[src/rtl/uart_program_loader.sv]
// UART program loader: receives a length-prefixed image over 8N1 serial and streams
// each payload byte into program memory through a simple byte-wide write port.
module uart_program_loader #(
    parameter int CLKS_PER_BIT = 868,
    parameter int MEM_BYTES    = 1024,
    parameter int XLEN_WIDTH   = 32
) (
    input  logic                  clk,
    input  logic                  reset,
    input  logic                  uart_rx,
    output logic                  write_enable,
    output logic [XLEN_WIDTH-1:0] write_address,
    output logic [7:0]            write_data,
    output logic                  loading,
    output logic                  load_done,
    output logic                  load_error
);

    localparam int CW = $clog2(CLKS_PER_BIT);
    localparam int AW = $clog2(MEM_BYTES) + 1;

    localparam logic [CW-1:0] BIT_LAST  = CW'(CLKS_PER_BIT - 1);
    localparam logic [CW-1:0] HALF_LAST = CW'(CLKS_PER_BIT / 2 - 1);
    localparam logic [31:0]   MAX_LEN   = 32'(MEM_BYTES);

    typedef enum logic [1:0] {
        RX_IDLE,
        RX_START,
        RX_DATA,
        RX_STOP
    } rx_state_t;

    typedef enum logic [1:0] {
        LD_HDR,
        LD_DATA,
        LD_DONE
    } ld_state_t;

    // ------------------------------------------------------------------
    // Input synchroniser and falling-edge detect
    // ------------------------------------------------------------------
    logic [1:0] sync_q;
    logic       rx_s;
    logic       rx_prev;

    assign rx_s = sync_q[1];

    // NOTE: sequential state always uses non-blocking assignments so every flop
    // samples the pre-edge value of its neighbours, exactly like the hardware.
    always_ff @(posedge clk) begin
        if (reset) begin
            sync_q  <= 2'b11;
            rx_prev <= 1'b1;
        end else begin
            sync_q  <= {sync_q[0], uart_rx};
            rx_prev <= rx_s;
        end
    end

    // ------------------------------------------------------------------
    // UART receiver
    // ------------------------------------------------------------------
    rx_state_t       rx_state;
    logic [CW-1:0]   clk_cnt;
    logic [2:0]      bit_cnt;
    logic [7:0]      shift_q;
    logic            stop_tick;
    logic            byte_valid;
    logic            frame_error;

    // The stop-bit sample cycle itself raises byte_valid so the loader can
    // register the memory write on the very next edge.
    assign stop_tick   = (rx_state == RX_STOP) && (clk_cnt == BIT_LAST);
    assign byte_valid  = stop_tick && rx_s;
    assign frame_error = stop_tick && !rx_s;

    always_ff @(posedge clk) begin
        if (reset) begin
            rx_state <= RX_IDLE;
            clk_cnt  <= '0;
            bit_cnt  <= '0;
            shift_q  <= '0;
        end else begin
            case (rx_state)
                RX_IDLE: begin
                    clk_cnt <= '0;
                    if (rx_prev && !rx_s) begin
                        rx_state <= RX_START;
                        bit_cnt  <= '0;
                    end
                end

                RX_START: begin
                    if (clk_cnt == HALF_LAST) begin
                        clk_cnt  <= '0;
                        rx_state <= rx_s ? RX_IDLE : RX_DATA;
                    end else begin
                        clk_cnt <= clk_cnt + 1'b1;
                    end
                end

                RX_DATA: begin
                    if (clk_cnt == BIT_LAST) begin
                        clk_cnt <= '0;
                        shift_q <= {rx_s, shift_q[7:1]};
                        bit_cnt <= bit_cnt + 1'b1;
                        if (bit_cnt == 3'd7) begin
                            rx_state <= RX_STOP;
                        end
                    end else begin
                        clk_cnt <= clk_cnt + 1'b1;
                    end
                end

                RX_STOP: begin
                    if (clk_cnt == BIT_LAST) begin
                        clk_cnt  <= '0;
                        rx_state <= RX_IDLE;
                    end else begin
                        clk_cnt <= clk_cnt + 1'b1;
                    end
                end

                default: rx_state <= RX_IDLE;
            endcase
        end
    end

    // ------------------------------------------------------------------
    // Frame loader
    // ------------------------------------------------------------------
    ld_state_t      ld_state;
    logic [1:0]     hdr_cnt;
    logic [23:0]    len_q;
    logic [AW-1:0]  data_len;
    logic [AW-1:0]  addr_q;
    logic [31:0]    hdr_len;

    // Complete length as seen while the final header byte is being accepted.
    assign hdr_len = {shift_q, len_q};

    always_ff @(posedge clk) begin
        if (reset) begin
            ld_state      <= LD_HDR;
            hdr_cnt       <= '0;
            len_q         <= '0;
            data_len      <= '0;
            addr_q        <= '0;
            write_enable  <= 1'b0;
            write_address <= '0;
            write_data    <= '0;
            loading       <= 1'b0;
            load_done     <= 1'b0;
            load_error    <= 1'b0;
        end else begin
            // NOTE: strobes default low here and are raised only in the cycle that
            // needs them, which keeps them single-cycle without extra clear logic.
            write_enable <= 1'b0;
            load_done    <= 1'b0;

            if (frame_error) begin
                load_error <= 1'b1;
                loading    <= 1'b0;
                hdr_cnt    <= '0;
                ld_state   <= LD_HDR;
            end else begin
                case (ld_state)
                    LD_HDR: begin
                        if (byte_valid) begin
                            loading <= 1'b1;
                            hdr_cnt <= hdr_cnt + 1'b1;
                            case (hdr_cnt)
                                2'd0:    len_q[7:0]   <= shift_q;
                                2'd1:    len_q[15:8]  <= shift_q;
                                2'd2:    len_q[23:16] <= shift_q;
                                default: begin
                                    if (hdr_len == 32'd0) begin
                                        load_error <= 1'b0;
                                        ld_state   <= LD_DONE;
                                    end else if (hdr_len > MAX_LEN) begin
                                        load_error <= 1'b1;
                                        loading    <= 1'b0;
                                    end else begin
                                        load_error <= 1'b0;
                                        data_len   <= hdr_len[AW-1:0];
                                        addr_q     <= '0;
                                        ld_state   <= LD_DATA;
                                    end
                                end
                            endcase
                        end
                    end

                    LD_DATA: begin
                        if (byte_valid) begin
                            write_enable  <= 1'b1;
                            write_address <= XLEN_WIDTH'(addr_q);
                            write_data    <= shift_q;
                            addr_q        <= addr_q + 1'b1;
                            if (addr_q + AW'(1) == data_len) begin
                                ld_state <= LD_DONE;
                            end
                        end
                    end

                    LD_DONE: begin
                        load_done <= 1'b1;
                        loading   <= 1'b0;
                        hdr_cnt   <= '0;
                        ld_state  <= LD_HDR;
                    end

                    default: ld_state <= LD_HDR;
                endcase
            end
        end
    end

endmodule
[config.mk]
export PLATFORM = ihp-sg13g2
export DESIGN_NAME = uart_program_loader
export DESIGN_NICKNAME = d
export VERILOG_FILES = /design/src/rtl/uart_program_loader.sv
export SDC_FILE = /design/constraint.sdc
export NUM_CORES = 1
export LEC_CHECK = 0
export ABC_CLOCK_PERIOD_IN_PS = 1500
export BUFFER_PORTS_ARGS = -buffer_cell sg13g2_buf_2
export CAP_MARGIN = 20
export CORE_MARGIN = 20
export CORE_UTILIZATION = 60
export CTS_CLUSTER_SIZE = 7
export DETAILED_ROUTE_END_ITERATION = 10
export PLACE_DENSITY = 0.82
export SYNTH_ARGS = -nofsm -noshare
export SYNTH_HDL_FRONTEND = slang
export SYNTH_SLANG_ARGS = --single-unit
[constraint.sdc]
create_clock -name clk -period 1.5 [get_ports clk]
set_input_delay 0.3 -clock clk [delete_from_list [all_inputs] [get_ports clk]]
set_output_delay 0.3 -clock clk [all_outputs]
set_load 0.01 [all_outputs]
After elaboration in Yosys (flattened, before gate mapping)
Cells that the tools add are included.
Operators by class
  add/sub/neg operators: 4
  order comparisons: 1
  equal/unequal tests: 24
  multiplexer cells: 41
  bitwise gates (word level): 5
  reduce and logical (&&, ||, !) cells: 30
Operators by type and width (count)
  $mux 11: 5
  $gt 32x11->1 const B: 1
  $logic_not 32->1: 1
  $pmux 10 s3: 1
  $mux 2: 13
  $pmux 11 s2: 1
  $mux 10: 2
  $ne 2x2->1 const B: 10
  $mux 1: 12
  $reduce_and 4->1: 3
  $add 11x1->11 const B: 1
  $eq 11x11->1: 1
  $add 10x1->10 const B: 1
  $eq 10x10->1 const B: 1
  $eq 10x9->1 const B: 1
  $reduce_and 5->1: 2
  $reduce_bool 2->1: 5
  $reduce_and 3->1: 3
  $eq 2x2->1 const B: 4
  $pmux 2 s2: 2
  $pmux 2 s4: 1
  $reduce_and 7->1: 1
  $eq 2x1->1 const B: 3
  $logic_not 2->1: 3
  15 further kinds: 27
Word-level totals
  bits in registers: 99
  input port bits: 3
  output and inout bits: 44
  word-level logic and storage cells: 124

Depth between registers and ports, before layout
  depth after elaboration: 7
  gate-level depth with buffers: 10
  gate-level depth less buffers: 6

Worst setup path after synthesis
OpenSTA, ideal clock, no wires.
  path kind: reg2reg
  start point: register clk_cnt[0]
  end point: register data_len[8]
  library setup time: 117 ps
  data arrival time: 1224 ps
  data required time: 1383 ps
  path slack: 159 ps
  cell stages (with the launch flop): 9
  path buffers: 2
  clock period less this slack: 1341 ps
  path through: dfrbpq_1 -> and2_1 -> buf_4 -> nand4_1 -> nor2_2 -> nand4_1 -> buf_4 -> mux2_1 -> and2_1
Between the ends
  longest elaborated chain between the ends: 5
  elaborated cells between the ends (all ways): 6
  classes of those cells: 1 x eq/ne; 1 x bitwise; 4 x reduce/logical
RTL lines
  start: declaration: RTL line 64  | logic [CW-1:0] clk_cnt;
  start signal: assignment: RTL line 98  | clk_cnt <= clk_cnt + 1'b1;
  start signal: assignment: RTL line 111  | clk_cnt <= clk_cnt + 1'b1;
  start signal: assignment: RTL line 120  | clk_cnt <= clk_cnt + 1'b1;
  $eq 10x10->1 *: RTL line 73  | assign stop_tick = (rx_state == RX_STOP) && (clk_cnt == BIT_LAST);
  $logic_and 1x1->1 *: RTL line 73
  $logic_and 1x1->1: RTL line 75  | assign frame_error = stop_tick && !rx_s;
  $not 1->1 (no line)
  $reduce_and 6->1 (no line) *
  end signal: assignment: RTL line 185  | data_len <= hdr_len[AW-1:0];
  end: declaration: RTL line 135  | logic [AW-1:0] data_len;
Mark *: on every way between the ends. The rest lies on a longest branch, timed or not.
A chain may end at the register's enable or synchronous reset.

Final worst setup path
  start point: register clk_cnt[6]
  end point: register addr_q[5]
Between the ends
  longest elaborated chain between the ends: 5
  elaborated cells between the ends (all ways): 8
  classes of those cells: 3 x eq/ne; 1 x bitwise; 4 x reduce/logical
RTL lines
  $eq 10x10->1 *: RTL line 73
  $logic_and 1x1->1 *: RTL line 73
  $logic_and 1x1->1, on equally long branches: RTL line 74, 75
  $ne 2x2->1 (no line) or $not 1->1 (tied branches)
  $reduce_and 7->1 (no line) *
  end signal: assignment: RTL line 199  | addr_q <= addr_q + 1'b1;
  end: declaration: RTL line 136  | logic [AW-1:0] addr_q;
Marks and branches as above.

==> summary.txt <==
Area growth syn-to-layout = 15.9%
Vias in the first global route = 4331
Clock power share = 0.288
Yosys warning total = 1
I/O Pins = 47
Final Critical Period = 1440 ps
Startpoint Class = flip-flop
Die area = 27800 um2
Total GRT Usage = 0.0850
Total CTS buffers = 17
Fin nets = 766
Worst-margin pin slew = 286 ps
Final WL = 17.4 mm
Post-CTS Hold Buffers = 0
Synthesis-stage register bit count = 99
Ant diodes = 0
Power Dens Cells = 469 nW/um2
Dpl hpwl = 13.4 mm
CP max FO = 6
Initial DRC Count = 248
GPL Wtd Cong = 0.538
Comb pwr share = 0.027
Fin util = 0.730
Mapped Area = 9620 um2
Fin. max-slew vios = 0
Layout Skew = 3.78 ps
Final Power = 0.00523 W
Sw Share = 0.152
Relative slew slack = 0.886
Drt first pass iters = 4
Sequential area share after synthesis = 0.504
LEAKAGE = 312 nW
Initial antenna violation count = 0
HP Class = input pin to flip-flop
Post-DRT Antenna Nets = 0
First-pass GRT wire length = 27.7 mm
TritonCTS clock tree = done
Syn Area/Cell = 15.7 um2
Fin crit share = 0.959
Mapped Cells = 611
Unrepaired setup endpoints after global routing = true
Worst-skew pair later-pin latency = 340 ps
Peak VDD IR = 6.89 mV
Final hold viol count = 0
Port buffer count = 25
Max-fanout violation count = 1
Commonest cells after routing, fill and taps aside = nand2_1, tiehi, dfrbpq_1
Die W = 167 um
CTS Sinks = 99
Share of cells above drive strength 1 = 0.0904
H-tree depth = 4
Largest net degree at the start of global routing = 17
Worst path arrival time = 1640 ps
Row count = 32
Via density = 5.74
Max Fclk = 695 MHz
CP Class = flip-flop to flip-flop
Clk root buf = buf_4
Core ar. = 15300 um2
DR DRC count = 0
Power Internal = 0.00444 W
Initial Util = 0.630
Flop pwr share = 0.685
Routed WL per cell = 22.4 um
CTS max path bufs = 2
Grt ovf = 0
Final setup fails = 0
Synth cell types = 33
Commonest non-fill, non-tap cell in the layout = nand2_1
Net Sw Power = 0.000796 W
Failing checks = max-fanout violations
Ys flop type = dfrbpq_1
Max_cap viols = 0
CP Capture Type = flip-flop
Total number of vias = 4445
Clk pin slew, worst setup/hold paths = 40 ps
Storage cell area = 4850 um2
Fillers = 695
Data required, critical path = 1700 ps
Area of the multi-input gates = 4110 um2
Die Height = 167 um
Outcome = finished with violations
Tap Cells = 0
per-layer routing:
metal / global-route usage / share of wire / wire length (um) / vias to the layer above
Metal5: 0 / 0 / 0 / -
Metal4: 0.00210 / 0.042 / 726 / 0
Metal3: 0.127 / 0.42 / 7240 / 134
Metal2: 0.223 / 0.54 / 9400 / 1998
Metal1: - / - / - / 2313
area by class of cell:
type                    instances  area share
repair buffers                 88      0.0666
inverters                      20     0.00977
flip-flops and latches         99       0.435
tie cells                     120      0.0781
clock inverters                13     0.00635
clock buffers                  17      0.0352
multi-input cells             417       0.369
critical path, stage by stage, from the launching register on:
cell,delay (ps)
dfrbpq_1,230
and2_1,110
nand4_1,140
buf_1,110
nor2_2,70
buf_8,100
nand4_1,160
a21oi_2,130
buf_2,140
a221oi_1,110
path summary, 6_finish.rpt:
path	slack, ps	endpoint	depth (start not counted)	startpoint
max	60	addr_q[5]	9	clk_cnt[6]
min	130	sync_q[0]	2	uart_rx
max reg2reg	60	addr_q[5]	9	clk_cnt[6]
min reg2reg	290	sync_q[1]	1	sync_q[0]
metrics by stage:
stage	std cells	setup slack (ps)	area, um2	hold slack, ps	setup TNS (ps)
after CTS	768	2.94	11000	117	0
after floorplan	729	159	10500	266	0
after global routing	774	-25.8	11100	116	-189
after detailed placement	738	-7.68	10500	277	-12.4
final	774	61.5	11100	133	0
after global placement	738	63.3	10500	270	0
cells by family after synthesis:
kind of cell | synth area share
and+or+nand+nor | 0.252
AOI/OAI and AO/OA | 0.102
DFF | 0.504
buffers and inverters | 0.0721
muxes | 0.0415
xor gates and xnor gates | 0.0257
other | 0.00151
cell usage after synthesis (all sizes together) (16+ instances only):
library cell / instances / share of area
and2: 29 / 0.027
nand3: 16 / 0.015
dfrbpq: 99 / 0.50
o21ai: 21 / 0.020
nand4: 16 / 0.018
inv: 20 / 0.011
nor2: 29 / 0.023
mux2: 22 / 0.042
buf: 73 / 0.061
a21oi: 62 / 0.058
nand2: 113 / 0.085
nor4: 16 / 0.020
timing repair:
action,in CTS,in global routing
endpoints found under the setup margin,16,68
gates resized for setup,5,17
pin swaps,1,6
setup buffers,0,6
cloned,0,0
state kept, by name, summed over array words and instances (netlist names), 3 cells and up:
register       cells
len_q             24
addr_q            11
data_len          11
write_address     11
clk_cnt           10
shift_q            8
write_data         8
bit_cnt            3
power groups by stage:
stage	clock [W]	sequential, W	combinational (W)
final	0.00151	0.00358	0.000140
after global routing	0.00162	0.00358	0.000161
after CTS	0.00154	0.00358	0.000130
after detailed placement	0	0.00362	0.000130
after global placement	0	0.00362	0.000125
after floorplan	0	0.00362	0.000114
No activity file was read; power rests on OpenSTA's default activity.
